<file path="src/rtl/pmc_pkg.sv">
// Shared types and defaults for the serial pattern-match controller.
// Holds the controller state encoding and default widths.
package pmc_pkg;

  localparam int PAT_W_DEF = 8;
  localparam int CNT_W_DEF = 8;

  typedef enum logic [1:0] {
    IDLE = 2'd0,
    LOAD = 2'd1,
    RUN  = 2'd2,
    DONE = 2'd3
  } state_e;

endpackage

</file>
<file path="src/rtl/pmc_window.sv">
// Match window: shift register, fill counter and masked pattern compare.
// Ports: clear/accept/bit_in from control, len/pattern/overlap cfg, hit out.
module pmc_window
  import pmc_pkg::*;
#(
  parameter int PAT_W = PAT_W_DEF,
  parameter int LEN_W = $clog2(PAT_W) + 1
) (
  input  logic             clk,
  input  logic             rst_n,
  input  logic             clear,
  input  logic             accept,
  input  logic             bit_in,
  input  logic             overlap,
  input  logic [LEN_W-1:0] len,
  input  logic [PAT_W-1:0] pattern,
  output logic             hit
);

  logic [PAT_W-1:0] window_q, window_d;
  logic [LEN_W-1:0] fill_q, fill_d;
  logic [PAT_W-1:0] win_shift;
  logic [PAT_W-1:0] mask;
  logic [LEN_W-1:0] fill_inc;
  logic             full;

  always_comb begin
    win_shift = {window_q[PAT_W-2:0], bit_in};
    mask = '0;
    for (int i = 0; i < PAT_W; i++) begin
      mask[i] = (i < int'(len));
    end
    fill_inc = fill_q + 1'b1;
    full = (fill_inc >= len);
    hit = accept && full &&
          ((win_shift & mask) == (pattern & mask));
    window_d = window_q;
    fill_d = fill_q;
    if (clear) begin
      window_d = '0;
      fill_d = '0;
    end else if (accept) begin
      window_d = win_shift;
      fill_d = full ? len : fill_inc;
      // Non-overlap: the matched bits must be refilled before the next hit.
      if (hit && !overlap) begin
        fill_d = '0;
      end
    end
  end

  always_ff @(posedge clk or negedge rst_n) begin
    if (!rst_n) begin
      window_q <= '0;
      fill_q <= '0;
    end else begin
      window_q <= window_d;
      fill_q <= fill_d;
    end
  end

endmodule

</file>
<file path="src/rtl/pattern_match_ctrl.sv">
// Serial bit-pattern detection controller: FSM, cfg regs, match counter.
// Ports: cfg_* config, start/stop, bit_valid/bit_in/bit_ready, match/cnt/busy/done.
module pattern_match_ctrl
  import pmc_pkg::*;
#(
  parameter int PAT_W = PAT_W_DEF,
  parameter int CNT_W = CNT_W_DEF
) (
  input  logic                       clk,
  input  logic                       rst_n,
  input  logic                       cfg_we,
  input  logic [PAT_W-1:0]           cfg_pattern,
  input  logic [$clog2(PAT_W):0]     cfg_len,
  input  logic                       cfg_overlap,
  input  logic [CNT_W-1:0]           cfg_target,
  input  logic                       start,
  input  logic                       stop,
  input  logic                       bit_valid,
  input  logic                       bit_in,
  output logic                       bit_ready,
  output logic                       match,
  output logic [CNT_W-1:0]           match_cnt,
  output logic                       busy,
  output logic                       done
);

  localparam int LEN_W = $clog2(PAT_W) + 1;

  state_e           state_q, state_d;
  logic [PAT_W-1:0] pat_q, pat_d;
  logic [LEN_W-1:0] len_q, len_d;
  logic             ovl_q, ovl_d;
  logic [CNT_W-1:0] tgt_q, tgt_d;
  logic [CNT_W-1:0] cnt_q, cnt_d;
  logic             match_q, match_d;
  logic             done_q, done_d;

  logic             accept;
  logic             hit;
  logic             last;
  logic             cfg_ok;
  logic [LEN_W-1:0] len_c;
  logic [CNT_W:0]   cnt_inc;

  pmc_window #(
    .PAT_W (PAT_W),
    .LEN_W (LEN_W)
  ) u_window (
    .clk     (clk),
    .rst_n   (rst_n),
    .clear   (state_q == LOAD),
    .accept  (accept),
    .bit_in  (bit_in),
    .overlap (ovl_q),
    .len     (len_q),
    .pattern (pat_q),
    .hit     (hit)
  );

  always_comb begin
    bit_ready = (state_q == RUN) && !stop;
    accept = bit_valid && bit_ready;
    cnt_inc = {1'b0, cnt_q} + 1'b1;
    // Compare in CNT_W+1 bits so a saturated count never re-hits target.
    last = hit && (tgt_q != '0) && (cnt_inc == {1'b0, tgt_q});
    cfg_ok = cfg_we && ((state_q == IDLE) || (state_q == DONE));

    if (cfg_len == '0) begin
      len_c = LEN_W'(1);
    end else if (cfg_len > LEN_W'(PAT_W)) begin
      len_c = LEN_W'(PAT_W);
    end else begin
      len_c = cfg_len;
    end

    pat_d = pat_q;
    len_d = len_q;
    ovl_d = ovl_q;
    tgt_d = tgt_q;
    if (cfg_ok) begin
      pat_d = cfg_pattern;
      len_d = len_c;
      ovl_d = cfg_overlap;
      tgt_d = cfg_target;
    end

    state_d = state_q;
    unique case (state_q)
      IDLE: if (!stop && start) state_d = LOAD;
      LOAD: state_d = RUN;
      RUN: begin
        if (stop) state_d = IDLE;
        else if (last) state_d = DONE;
      end
      DONE: begin
        if (stop) state_d = IDLE;
        else if (start) state_d = LOAD;
      end
      default: state_d = IDLE;
    endcase

    cnt_d = cnt_q;
    if (state_q == LOAD) begin
      cnt_d = '0;
    end else if (hit && !(&cnt_q)) begin
      cnt_d = cnt_inc[CNT_W-1:0];
    end

    match_d = hit;
    done_d = (state_q == RUN) && (state_d == DONE);
  end

  always_ff @(posedge clk or negedge rst_n) begin
    if (!rst_n) begin
      state_q <= IDLE;
      pat_q <= '0;
      len_q <= LEN_W'(1);
      ovl_q <= 1'b0;
      tgt_q <= '0;
      cnt_q <= '0;
      match_q <= 1'b0;
      done_q <= 1'b0;
    end else begin
      state_q <= state_d;
      pat_q <= pat_d;
      len_q <= len_d;
      ovl_q <= ovl_d;
      tgt_q <= tgt_d;
      cnt_q <= cnt_d;
      match_q <= match_d;
      done_q <= done_d;
    end
  end

  assign match = match_q;
  assign match_cnt = cnt_q;
  assign done = done_q;
  assign busy = (state_q == LOAD) || (state_q == RUN);

endmodule

</file>
<file path="config.mk">
export PLATFORM = ihp-sg13g2
export DESIGN_NAME = pattern_match_ctrl
export DESIGN_NICKNAME = d
export VERILOG_FILES = /design/src/rtl/pmc_pkg.sv /design/src/rtl/pmc_window.sv /design/src/rtl/pattern_match_ctrl.sv
export SDC_FILE = /design/constraint.sdc
export NUM_CORES = 1
export LEC_CHECK = 0
export ABC_AREA = 1
export BUFFER_PORTS_ARGS = -buffer_cell sg13g2_buf_2
export CAP_MARGIN = 0
export CORE_UTILIZATION = 46
export DETAILED_ROUTE_END_ITERATION = 10
export HOLD_SLACK_MARGIN = 0.05
export PLACE_DENSITY = 0.68
export SYNTH_ARGS = -nofsm -noshare
export SYNTH_HDL_FRONTEND = slang
export SYNTH_SLANG_ARGS = --single-unit
</file>
<file path="constraint.sdc">
create_clock -name clk -period 1.4 [get_ports clk]
set_input_delay 0.28 -clock clk [delete_from_list [all_inputs] [get_ports clk]]
set_output_delay 0.28 -clock clk [all_outputs]
set_load 0.02 [all_outputs]
</file>
# Word level (Yosys, flattened, before mapping)

Index checks and enable logic that the tools add are counted.

Flip-flop bits (word level): 44
Output and inout port bits: 12
Logic and storage cells: 68

Add/sub/neg operators: 2
Magnitude comparators: 10
Equal/unequal tests: 6
Muxes and demuxes: 16
Bitwise operators: 2
Reduce and logical (&&, ||, !) cells: 22

Operator list:

| cell                                                       | number |
|---|---|
| two-way mux 4 bit                                          | 6 |
| AND 8 bit                                                  | 2 |
| less-than comparator 3 x 4 -> 1 bit (first input constant) | 4 |
| two-way mux 8 bit                                          | 2 |
| two-way mux 7 bit                                          | 2 |
| logical AND 1 bit                                          | 11 |
| two-way mux 2 bit                                          | 5 |
| adder 8 x 1 -> 9 bit (second input constant)               | 1 |
| == test 9 x 8 -> 1 bit                                     | 1 |
| == test 8 bit                                              | 1 |
| less-than comparator 1 x 4 -> 1 bit (first input constant) | 2 |
| less-than comparator 2 x 4 -> 1 bit (first input constant) | 2 |
| case mux 2 bit (4 select lines)                            | 1 |
| AND reduction 8 bit                                        | 1 |
| nonzero test 8 bit                                         | 1 |
| == test 2 bit (second input constant)                      | 3 |
| adder 4 x 1 -> 4 bit (second input constant)               | 1 |
| >= comparator 4 bit                                        | 1 |
| > comparator 4 bit (second input constant)                 | 1 |
| logical NOT 4 bit                                          | 1 |
| nonzero test 2 bit                                         | 2 |
| logical NOT 1 bit                                          | 3 |
| == test 2 x 1 -> 1 bit (second input constant)             | 1 |
| logical NOT 2 bit                                          | 1 |
| logical OR 1 bit                                           | 2 |

# Longest topological paths before layout

Gate-level depths: netlist of the first run.

Depth after elaboration: 12
Depth in mapped cells: 12

# By module

From an unflattened synthesis of the first run, not the netlist that was laid out.

Cells, all modules: 304
Area, all modules: 4418.0 um^2

Modules (own cells, without submodules):

| module             | instances | cells an instance | area each (um^2) | seq. area each (um^2) |
|---|---|---|---|---|
| pattern_match_ctrl | 1         | 177               | 2892.1           | 1616.6 |
| pmc_window         | 1         | 127               | 1525.9           | 538.9 |

# Worst setup path after synthesis of the first run

OpenSTA, ideal clock, no wires.

Path type: input -> register
Start: in stop
End: reg cnt_q[0], in the netlist match_cnt[0]
Data arrival time: 1.082 ns
Setup slack: 0.198 ns
Cell stages on the path: 8
Cell sequence: nand2b_2 -> nor3_2 -> nand3_1 -> nor2_2 -> nand2_2 -> nor3_2 -> nand3_1 -> nand2_1

Cells in the longest elaborated chain, start to end: 7

Ends and longest elaborated chain:

| what                           | RTL line                  | text |
|---|---|---|
| start, declared                | pattern_match_ctrl.sv:17  | `input logic stop,` |
| logical NOT 1 bit              | pattern_match_ctrl.sv:61  | `bit_ready = (state_q == RUN) && !stop;` |
| logical AND 1 bit              | pattern_match_ctrl.sv:61  |  |
| logical AND 1 bit              | pattern_match_ctrl.sv:62  | `accept = bit_valid && bit_ready;` |
| logical AND 1 bit (2 in a row) | pmc_window.sv:35          | `hit = accept && full &&` |
| logical AND 1 bit              | pattern_match_ctrl.sv:105 | `end else if (hit && !(&cnt_q)) begin` |
| nonzero test 2 bit (no line)   | -                         |  |
| end signal, assigned           | pattern_match_ctrl.sv:129 | `cnt_q <= cnt_d;` |
| end, declared                  | pattern_match_ctrl.sv:34  | `logic [CNT_W-1:0] cnt_q, cnt_d;` |

No other way between the ends.
A chain may end at the register's enable or synchronous reset.

# Worst setup path in the final report of the first run

Start: reg u_window.fill_q[2]
End: reg cnt_q[0], in the netlist match_cnt[0]

Cells in the longest elaborated chain, start to end: 6

Ends and longest elaborated chain:

| what                           | RTL line                  | text |
|---|---|---|
| start, declared                | pmc_window.sv:21          | `logic [LEN_W-1:0] fill_q, fill_d;` |
| start signal, assigned         | pmc_window.sv:58          | `fill_q <= fill_d;` |
| adder 4 x 1 -> 4 bit           | pmc_window.sv:33          | `fill_inc = fill_q + 1'b1;` |
| >= comparator 4 bit            | pmc_window.sv:34          | `full = (fill_inc >= len);` |
| logical AND 1 bit (2 in a row) | pmc_window.sv:35          |  |
| logical AND 1 bit              | pattern_match_ctrl.sv:105 |  |
| nonzero test 2 bit (no line)   | -                         |  |

No other way between the ends.

==> results by group, run 1 <==
Yosys
  – Largest cells by area after synthesis: dfrbpq_1, nand2_1, nor2_1
  – Synth Cell Area: 4390 um^2
  – Ys Warns: 1
  – Sequential area share after synthesis: 0.492
  – Main combinational cell family by area after synthesis: simple AND/OR/NAND/NOR gates
  – Post-synthesis compound-gate area fraction: 0.0554
  – Yosys top cell area share: 0.492
  – Xor/xnor share of the synthesized area: 0.0530
  – Syn_area_per_cell: 14.8 um^2
  – Mapped Cells: 296
  – Simple-Gate Fraction of Synth Area: 0.308
  – Syn_nets: 324
  – Largest area contributor in the netlist: dfrbpq_1
  – Multiplexer share of the synthesized area: 0.0455
  – Synth cell types: 26
  – FF+latch count, synth: 44

Worst hold path
  – Hold Crit Class: in2reg

Clock network
  – Clock Path Buffers: 2
  – Clock Sinks: 44
  – Worst-Skew Late Latency: 0.23 ns
  – CTS clk-pin slew, worst paths: 0.05 ns
  – Total CTS buffers: 9
  – Clock Tree Root: buf_4
  – Htree depth: 3
  – TritonCTS clock tree: done

Global route
  – Overall Global Routing Usage: 0.0647
  – Largest net degree at the start of global routing: 9
  – GR Overflow Total: 0
  – Vias in the first global route: 2088
  – First-pass GRT wire length: 12600 um
  – Initial antenna violation count: 0

Final layout
  – Area grow syn2layout: 17.1%
  – Final non-filler cell total: 378
  – Layout cell share with drive strength beyond 1: 0.198
  – ANT cells: 0
  – Final instance area: 5130 um^2
  – Final net count: 404

Setup path
  – Worst Setup End Kind: register
  – Largest fanout on the critical path: 5
  – Setup crit start kind: register
  – Crit Path Class: reg2reg
  – Worst EP arrival: 1.42 ns
  – Worst EP required: 1.51 ns

STA
  – Max-fanout violation count: 0
  – Clk_skew: 0.00799 ns
  – Worst Tran Pin Value: 0.228 ns
  – Max-slew violations: 0
  – Rel. slew slack: 0.909
  – Final setup viols: 0
  – Period minus WS final: 1.31 ns
  – Fin crit share: 0.937
  – Fin. Hold Viols: 0
  – Max Fclk: 762 MHz

Detailed routing
  – Vias: 2102
  – Metal4 routed WL: 216 um
  – Detail Route Antenna Nets: 0
  – Pre-antenna DRT Iters: 4
  – Length of routed Metal3 wiring: 3540 um
  – WL/cell: 21.1 um
  – Routed wire length: 7980 um
  – Vias per inst: 5.56
  – DRT Metal2 WL: 4220 um
  – DRC Markers: 0
  – Starting DRC count in detailed routing: 141

Power
  – Combinational power share: 0.292
  – Total power: 4180 uW
  – Switching pwr: 1160 uW
  – Leakage: 0.271 uW
  – Power density over the cells: 814 nW/um^2
  – Power share of the sequential group: 0.581
  – Worst IR Drop VDD: 6.89 mV
  – Part of the power in the clock network: 0.127
  – Internal: 3020 uW
  – Switch share: 0.279

Status
  – Status: finished, final reports clean

Place
  – Post-DP HPWL: 6070 um
  – Placed inst area: 4860 um^2
  – Dpl cells: 352
  – Input/output buffers: 39
  – RePlAce Congestion: 0.495

Die
  – I/O pins: 40
  – Die X: 133 um
  – Initial core utilization: 0.479
  – Core Rows: 25
  – Die H: 133 um
  – Core area: 9160 um^2
  – Num tapcells: 0
  – Die ar.: 17600 um^2

Run
  – # Max-Cap Violations: 0
power by group through the flow:
stage,clock network (uW),registers [uW],logic (uW)
after floorplan,0,2380,874
after global placement,0,2450,1150
after detailed placement,0,2450,1160
after CTS,546,2430,1170
after global routing,605,2460,1370
final,532,2430,1220
critical path, stage by stage, from the launching register on:
cell and delay, ns:
dfrbpq_1 0.21, nand3_1 0.07, buf_1 0.09, nand2_1 0.08
nand2_1 0.04, nand2_1 0.06, nand3_1 0.08, nand2_2 0.11
nor3_2 0.20, nand3_1 0.17, nand2_1 0.08
worst paths after layout:
path	to	depth (start not counted)	slack, ns	startpoint
setup reg to reg	match_cnt[0]$_DFFE_PN0P_	10	0.09	u_window.fill_q[2]$_DFFE_PN0P_
setup / recovery	match_cnt[0]$_DFFE_PN0P_	10	0.09	u_window.fill_q[2]$_DFFE_PN0P_
max in group asynchronous	done$_DFF_PN0_	3	0.69	rst_n
hold reg to reg	match_cnt[3]$_DFFE_PN0P_	2	0.31	match_cnt[3]$_DFFE_PN0P_
hold / removal	tgt_q[5]$_DFFE_PN0P_	3	0.22	cfg_target[5]
min in group asynchronous	pat_q[3]$_DFFE_PN0P_	1	0.26	rst_n
cell families (layout without fill, tap and decap cells):
family                 Yosys count  count (layout)
AO/OA/AOI/OAI                   26              26
XOR/XNOR                        16              16
buffers and inverters           35             117
flip-flops                      44              44
multiplexers                    11              11
AND/OR/NAND/NOR                164             164
flip-flops by register name (all words and copies together), names as in the netlist:
register	flops
match	1
ovl_q	1
done	1
u_window.window_q	7
u_window.fill_q	4
len_q	4
tgt_q	8
pat_q	8
match_cnt	8
state_q	2
layout make-up:
type	count	area [um^2]
fill	539	4030
sequential	44	2160
multi-input combinational	217	2030
timing repair buffer	73	617
inverter	31	174
clock buffer	9	131
clock inverter	4	21.8
cell usage after synthesis (all sizes together):
| cell type | n |
|---|---|
| and2 | 1 |
| nand2 | 75 |
| nor4 | 1 |
| nor2b | 3 |
| o21ai | 12 |
| nand3 | 21 |
| nand2b | 16 |
| a21oi | 13 |
| xor2 | 5 |
| xnor2 | 11 |
| buf | 4 |
| inv | 31 |
| nor3 | 8 |
| a22oi | 1 |
| mux2 | 11 |
| nand4 | 2 |
| dfrbpq | 44 |
| nor2 | 37 |
per-layer routing:
metal	track usage	up-vias	part of all wire
Metal1	-	1142	-
Metal5	0	-	0
Metal3	0.105	39	0.44
Metal2	0.160	921	0.53
Metal4	0.000268	0	0.027
cell usage in the layout (no fill, tap or decap):
cell type,n
nor2_1,34
xor2_1,5
and2_1,1
nand2_1,68
nor2_2,3
dfrbpq_1,42
mux2_1,11
inv_1,32
xnor2_1,11
nand2b_1,15
o21ai_1,12
nor2b_2,1
nor3_1,5
nand3_1,21
buf_2,44
a21oi_1,12
nand2b_2,1
dfrbpq_2,2
inv_2,3
a21oi_2,1
buf_4,10
nand2_2,7
nor4_1,1
buf_1,28
nand4_1,2
nor2b_1,2
a22oi_1,1
nor3_2,3
metrics by stage:
step	TNS, ns	utilization	worst slack [ns]	hold slack [ns]
6_report	0	0.560	0.0881	0.219
4_1_cts	0	0.548	0.00618	0.211
3_5_place_dp	0	0.531	0.0176	0.293
3_3_place_gp	0	0.531	0.0585	0.292
2_1_floorplan	0	-	0.198	0.278
5_1_grt	-0.0389	0.560	-0.0312	0.185
timing repair:
item	4_1_cts	5_1_grt
setup buffers	0	13
endpoints found under the setup margin	0	12
hold endpoints to repair	0	0
hold buffers	0	0
gates resized for setup	0	6
No activity file was read; power rests on OpenSTA's default activity.
==> inputs of run 2 (changes only) <==
CORE_ASPECT_RATIO = 1.75   (was default)
==> results by group, run 2 (synthesis results as in run 1) <==
Global route
  – GR Overflow Total: 0
  – Vias in the first global route: 1967
  – First-pass GRT wire length: 12200 um
  – Initial antenna violation count: 0
  – Overall Global Routing Usage: 0.0633
  – Largest net degree at the start of global routing: 9

Clock network
  – Htree depth: 3
  – Clock Sinks: 44
  – Total CTS buffers: 9
  – Worst-Skew Late Latency: 0.22 ns
  – Clock Tree Root: buf_4
  – CTS clk-pin slew, worst paths: 0.05 ns
  – TritonCTS clock tree: done
  – Clock Path Buffers: 2

Die
  – Initial core utilization: 0.479
  – Core Rows: 33
  – Num tapcells: 0
  – Die H: 164 um
  – Die ar.: 17900 um^2
  – Die X: 109 um
  – I/O pins: 40
  – Core area: 9160 um^2

Setup path
  – Worst EP arrival: 1.40 ns
  – R2R cell count: 12
  – Crit Path Class: reg2reg
  – Worst Setup End Kind: register
  – Worst EP required: 1.50 ns
  – CP Cell Sequence: inv_1 > nand2_2 > nor2_1 > nor2_1 > nor2_1 > nand2_1 > nand2_2 > nand2_2 > nor2_2 > nand2_2 > nand3_1 > nand2_1
  – Largest fanout on the critical path: 7
  – Top cell by count, worst path: nand2_2
  – Setup crit start kind: register
  – Worst path max stage delay: 0.20 ns
  – Slowest-stage cell, CP: dfrbpq_1

Detailed routing
  – Starting DRC count in detailed routing: 137
  – Detail Route Antenna Nets: 0
  – Metal4 routed WL: 295 um
  – Vias per inst: 5.53
  – Pre-antenna DRT Iters: 4
  – WL/cell: 21.5 um
  – DRC Markers: 0
  – DRT Metal2 WL: 4920 um
  – Length of routed Metal3 wiring: 2770 um
  – Vias: 2052
  – Routed wire length: 7990 um

Final layout
  – FF/Latch Area: 2160 um^2
  – Most frequent cells in the layout: nand2_1, dfrbpq_1, buf_2
  – Area grow syn2layout: 16.6%
  – Most common cell after layout, fill and taps aside: nand2_1
  – Multi-input logic area: 2030 um^2
  – ANT cells: 0
  – Final net count: 397
  – Filler Cell Count: 557
  – Final instance area: 5110 um^2
  – Finished Core Util: 0.558
  – Layout cell share with drive strength beyond 1: 0.197

STA
  – Worst Tran Pin Value: 0.230 ns
  – Period minus WS final: 1.29 ns
  – Max-slew violations: 0
  – Worst Hold Margin: 0.225 ns
  – Clk_skew: 0.00768 ns
  – Final setup viols: 0
  – Max-fanout violation count: 0
  – Max Fclk: 773 MHz
  – Fin crit share: 0.925
  – Fin. Hold Viols: 0
  – Setup TNS: 0 ns
  – Rel. slew slack: 0.908

Place
  – Input/output buffers: 39
  – Placed inst area: 4900 um^2
  – RePlAce Congestion: 0.488
  – Post-DP HPWL: 6530 um

Worst hold path
  – Hold Crit Class: in2reg
  – Hold Crit Depth: 3

Power
  – Power density over the cells: 809 nW/um^2
  – Leakage: 0.271 uW
  – Worst IR Drop VDD: 5.26 mV
  – Total power: 4140 uW

Run
  – # Max-Cap Violations: 0

Status
  – Status: finished, final reports clean
==> run 2: cell types whose count changed in the layout (fill, tap and decap cells not counted), sizes merged <==
cell and delta:
buf -7
==> run 2: final cells by class <==
class / instances / share of cell area
clock buffers: 9 / 0.0256
clock inverters: 4 / 0.00426
inverters: 31 / 0.0337
multi-input cells: 217 / 0.397
flip-flops and latches: 44 / 0.422
repair buffers: 66 / 0.118
==> run 2: stage by stage <==
step	setup slack (ns)	instances
finish	0.106	371
global route	-0.00170	371
CTS	0.0392	367
detailed placement	0.0588	354
global placement	0.0809	354
floorplan	0.198	296
==> run 2: worst paths after layout <==
| path | slack (ns) | startpoint | endpoint |
|---|---|---|---|
| worst max-delay path | 0.11 | len_q[1]$_DFFE_PN0P_ | match_cnt[3]$_DFFE_PN0P_ |
| min in group asynchronous | 0.27 | rst_n | tgt_q[5]$_DFFE_PN0P_ |
| max in group asynchronous | 0.75 | rst_n | match_cnt[2]$_DFFE_PN0P_ |
| worst min-delay path | 0.22 | cfg_len[1] | len_q[1]$_DFFE_PN0P_ |
| worst min register to register | 0.31 | u_window.fill_q[3]$_DFFE_PN0P_ | u_window.fill_q[3]$_DFFE_PN0P_ |
| worst max register to register | 0.11 | len_q[1]$_DFFE_PN0P_ | match_cnt[3]$_DFFE_PN0P_ |
==> run 2: power by group <==
part / internal [uW] / switching (uW) / total [uW]
clock network: 245 / 277 / 522
registers: 2220 / 201 / 2420
logic: 535 / 658 / 1190
total: 3000 / 1140 / 4140
==> run 2: what timing repair did <==
action                                  in CTS  in global routing
setup buffers                                0                  4
hold buffers                                 0                  0
gates resized for setup                      0                  2
endpoints found under the setup margin       0                  9
==> run 2: worst max-delay path, delay by kind of cell, from the launching register on <==
| family | cells | cell delay [ns] |
|---|---|---|
| buffers and inverters | 1 | 0.11 |
| and+or+nand+nor | 11 | 0.85 |
| DFF | 1 | 0.20 |
==> run 2: per-layer routing <==
layer,vias to the layer above,part of all wire,track usage
Metal5,-,0,0
Metal4,0,0.037,0
Metal3,38,0.35,0.0750
Metal2,885,0.62,0.197
Metal1,1129,-,-
==> inputs of run 3 (changes only) <==
--- a/config.mk
+++ b/config.mk
@@ -14,4 +14,5 @@
 export HOLD_SLACK_MARGIN = 0.05
 export PLACE_DENSITY = 0.68
+export SKIP_CTS_REPAIR_TIMING = 1
 export SYNTH_ARGS = -nofsm -noshare
 export SYNTH_HDL_FRONTEND = slang
==> constraint.sdc (replaced) <==
create_clock -name clk -period 1.4 [get_ports clk]
set_input_delay 0 -clock clk [delete_from_list [all_inputs] [get_ports clk]]
set_output_delay 0 -clock clk [all_outputs]
set_load 0.02 [all_outputs]
==> results by group, run 3 (synthesis results as in run 1) <==
Status
  – Status: finished, final reports clean

Final layout
  – FF/Latch Area: 2160 um^2
  – Multi-input logic area: 2030 um^2
  – Layout cell share with drive strength beyond 1: 0.189
  – Filler Cell Count: 502
  – ANT cells: 0
  – Most frequent cells in the layout: nand2_1, dfrbpq_1, buf_2
  – Finished Core Util: 0.606
  – Most common cell after layout, fill and taps aside: nand2_1
  – Final net count: 422
  – Area grow syn2layout: 26.6%

Worst hold path
  – Hold Crit Class: in2reg
  – Worst Hold End: match$_DFF_PN0_
  – Hold Startpoint: bit_valid
  – Hold Crit Depth: 7

Detailed routing
  – Pre-antenna DRT Iters: 4
  – Vias: 2201
  – DRC Markers: 0
  – Routed wire length: 8590 um
  – WL/cell: 21.7 um
  – Length of routed Metal3 wiring: 2930 um
  – Metal4 routed WL: 368 um
  – DRT Metal2 WL: 5290 um
  – Detail Route Antenna Nets: 0
  – Vias per inst: 5.56
  – Starting DRC count in detailed routing: 161

Setup path
  – Setup crit start kind: register
  – Worst EP required: 1.51 ns
  – R2R setup slack: 0.13 ns
  – Worst EP arrival: 1.38 ns
  – Reg2reg end: u_window.fill_q[2]$_DFFE_PN0P_
  – Largest fanout on the critical path: 5
  – Crit. Startpoint: u_window.fill_q[0]$_DFFE_PN0P_
  – Worst Setup End Kind: register
  – R2r startpoint: u_window.fill_q[0]$_DFFE_PN0P_
  – R2R cell count: 10
  – Crit Path Class: reg2reg

Power
  – Part of the power in the clock network: 0.125
  – Switch share: 0.275
  – Leakage: 0.258 uW
  – Worst IR Drop VDD: 8.02 mV
  – Power share of the sequential group: 0.568
  – Combinational power share: 0.307
  – Switching pwr: 1170 uW
  – Power density over the cells: 768 nW/um^2
  – Internal: 3090 uW

Global route
  – GR Overflow Total: 0
  – First-pass GRT wire length: 13100 um
  – Overall Global Routing Usage: 0.0678
  – Vias in the first global route: 2087
  – Largest net degree at the start of global routing: 9
  – Initial antenna violation count: 0

Clock network
  – Total CTS buffers: 9
  – Htree depth: 3
  – CTS clk-pin slew, worst paths: 0.05 ns
  – Clock Tree Root: buf_4
  – Clock Sinks: 44
  – Worst-Skew Late Latency: 0.23 ns
  – Clock Path Buffers: 2
  – TritonCTS clock tree: done

STA
  – Fin crit share: 0.906
  – Setup TNS: 0 ns
  – Period minus WS final: 1.27 ns
  – Max-slew violations: 0
  – Worst Tran Pin Value: 0.288 ns
  – Fin. Hold Viols: 0
  – Max Fclk: 789 MHz
  – Max-fanout violation count: 0
  – Rel. slew slack: 0.885
  – Final setup viols: 0
  – Clk_skew: 0.00858 ns

Die
  – Die X: 109 um
  – I/O pins: 40
  – Core Rows: 33
  – Num tapcells: 0
  – Initial core utilization: 0.479
  – Core area: 9160 um^2
  – Die ar.: 17900 um^2
  – Die H: 164 um

Run
  – # Max-Cap Violations: 0

Place
  – Input/output buffers: 39
  – Post-DP HPWL: 6550 um
  – RePlAce Congestion: 0.489
## run 3: changes by cell type in the layout (fill, tap and decap cells not counted), sizes merged
| cell | change |
|---|---|
| dlygate4sd3 | +26 |
| buf | -1 |
## run 3: critical path: stages, from the launching register on
cell and delay, ns:
dfrbpq_2 0.21, buf_2 0.10, nand4_1 0.15, nand3_1 0.08, nand3_1 0.16, nand2_2 0.10
buf_1 0.11, nand2b_1 0.06, a21oi_1 0.07, nand2_1 0.07, nand2_1 0.04
## run 3: through the flow
| step | hold WS (ns) | total power [uW] | cell area [um^2] | std cells | setup WS, ns |
|---|---|---|---|---|---|
| after global routing | 0.134 | 4520 | 5550 | 396 | -0.0137 |
| after detailed placement | 0.178 | 3650 | 4880 | 350 | 0.0612 |
| final | 0.125 | 4270 | 5550 | 396 | 0.132 |
| after global placement | 0.174 | 3640 | 4880 | 350 | 0.0904 |
| after floorplan | 0.0970 | 3260 | 4390 | 296 | 0.208 |
| after CTS | -0.0702 | 4190 | 5040 | 363 | 0.0382 |
## run 3: power groups by stage
stage	Combinational (uW)	Clock [uW]	Sequential [uW]
after floorplan	874	0	2380
after global placement	1200	0	2430
after detailed placement	1210	0	2440
after CTS	1220	549	2420
after global routing	1470	599	2460
final	1310	532	2420
## run 3: final cells by class
type	count	share of cell area
flip-flops and latches	44	0.389
repair buffers	91	0.187
inverters	31	0.0314
multi-input cells	217	0.365
clock buffers	9	0.0235
clock inverters	4	0.00392
## run 3: worst max path at each step
stage / endpoint / slack [ns] / depth (start not counted)
2_1_floorplan: state_q[0]$_DFF_PN0_ / 0.21 / 9
3_3_place_gp: match_cnt[0]$_DFFE_PN0P_ / 0.09 / 10
3_5_place_dp: match_cnt[0]$_DFFE_PN0P_ / 0.06 / 10
4_1_cts: match_cnt[0]$_DFFE_PN0P_ / 0.04 / 8
5_1_grt: u_window.fill_q[0]$_DFFE_PN0P_ / -0.01 / 13
6_report: u_window.fill_q[2]$_DFFE_PN0P_ / 0.13 / 10
## run 3: metal layers
metal,global-route usage,vias up,share of wire
Metal1,-,1176,-
Metal2,0.205,954,0.62
Metal3,0.0821,71,0.34
Metal4,0.00415,0,0.043
Metal5,0,-,0
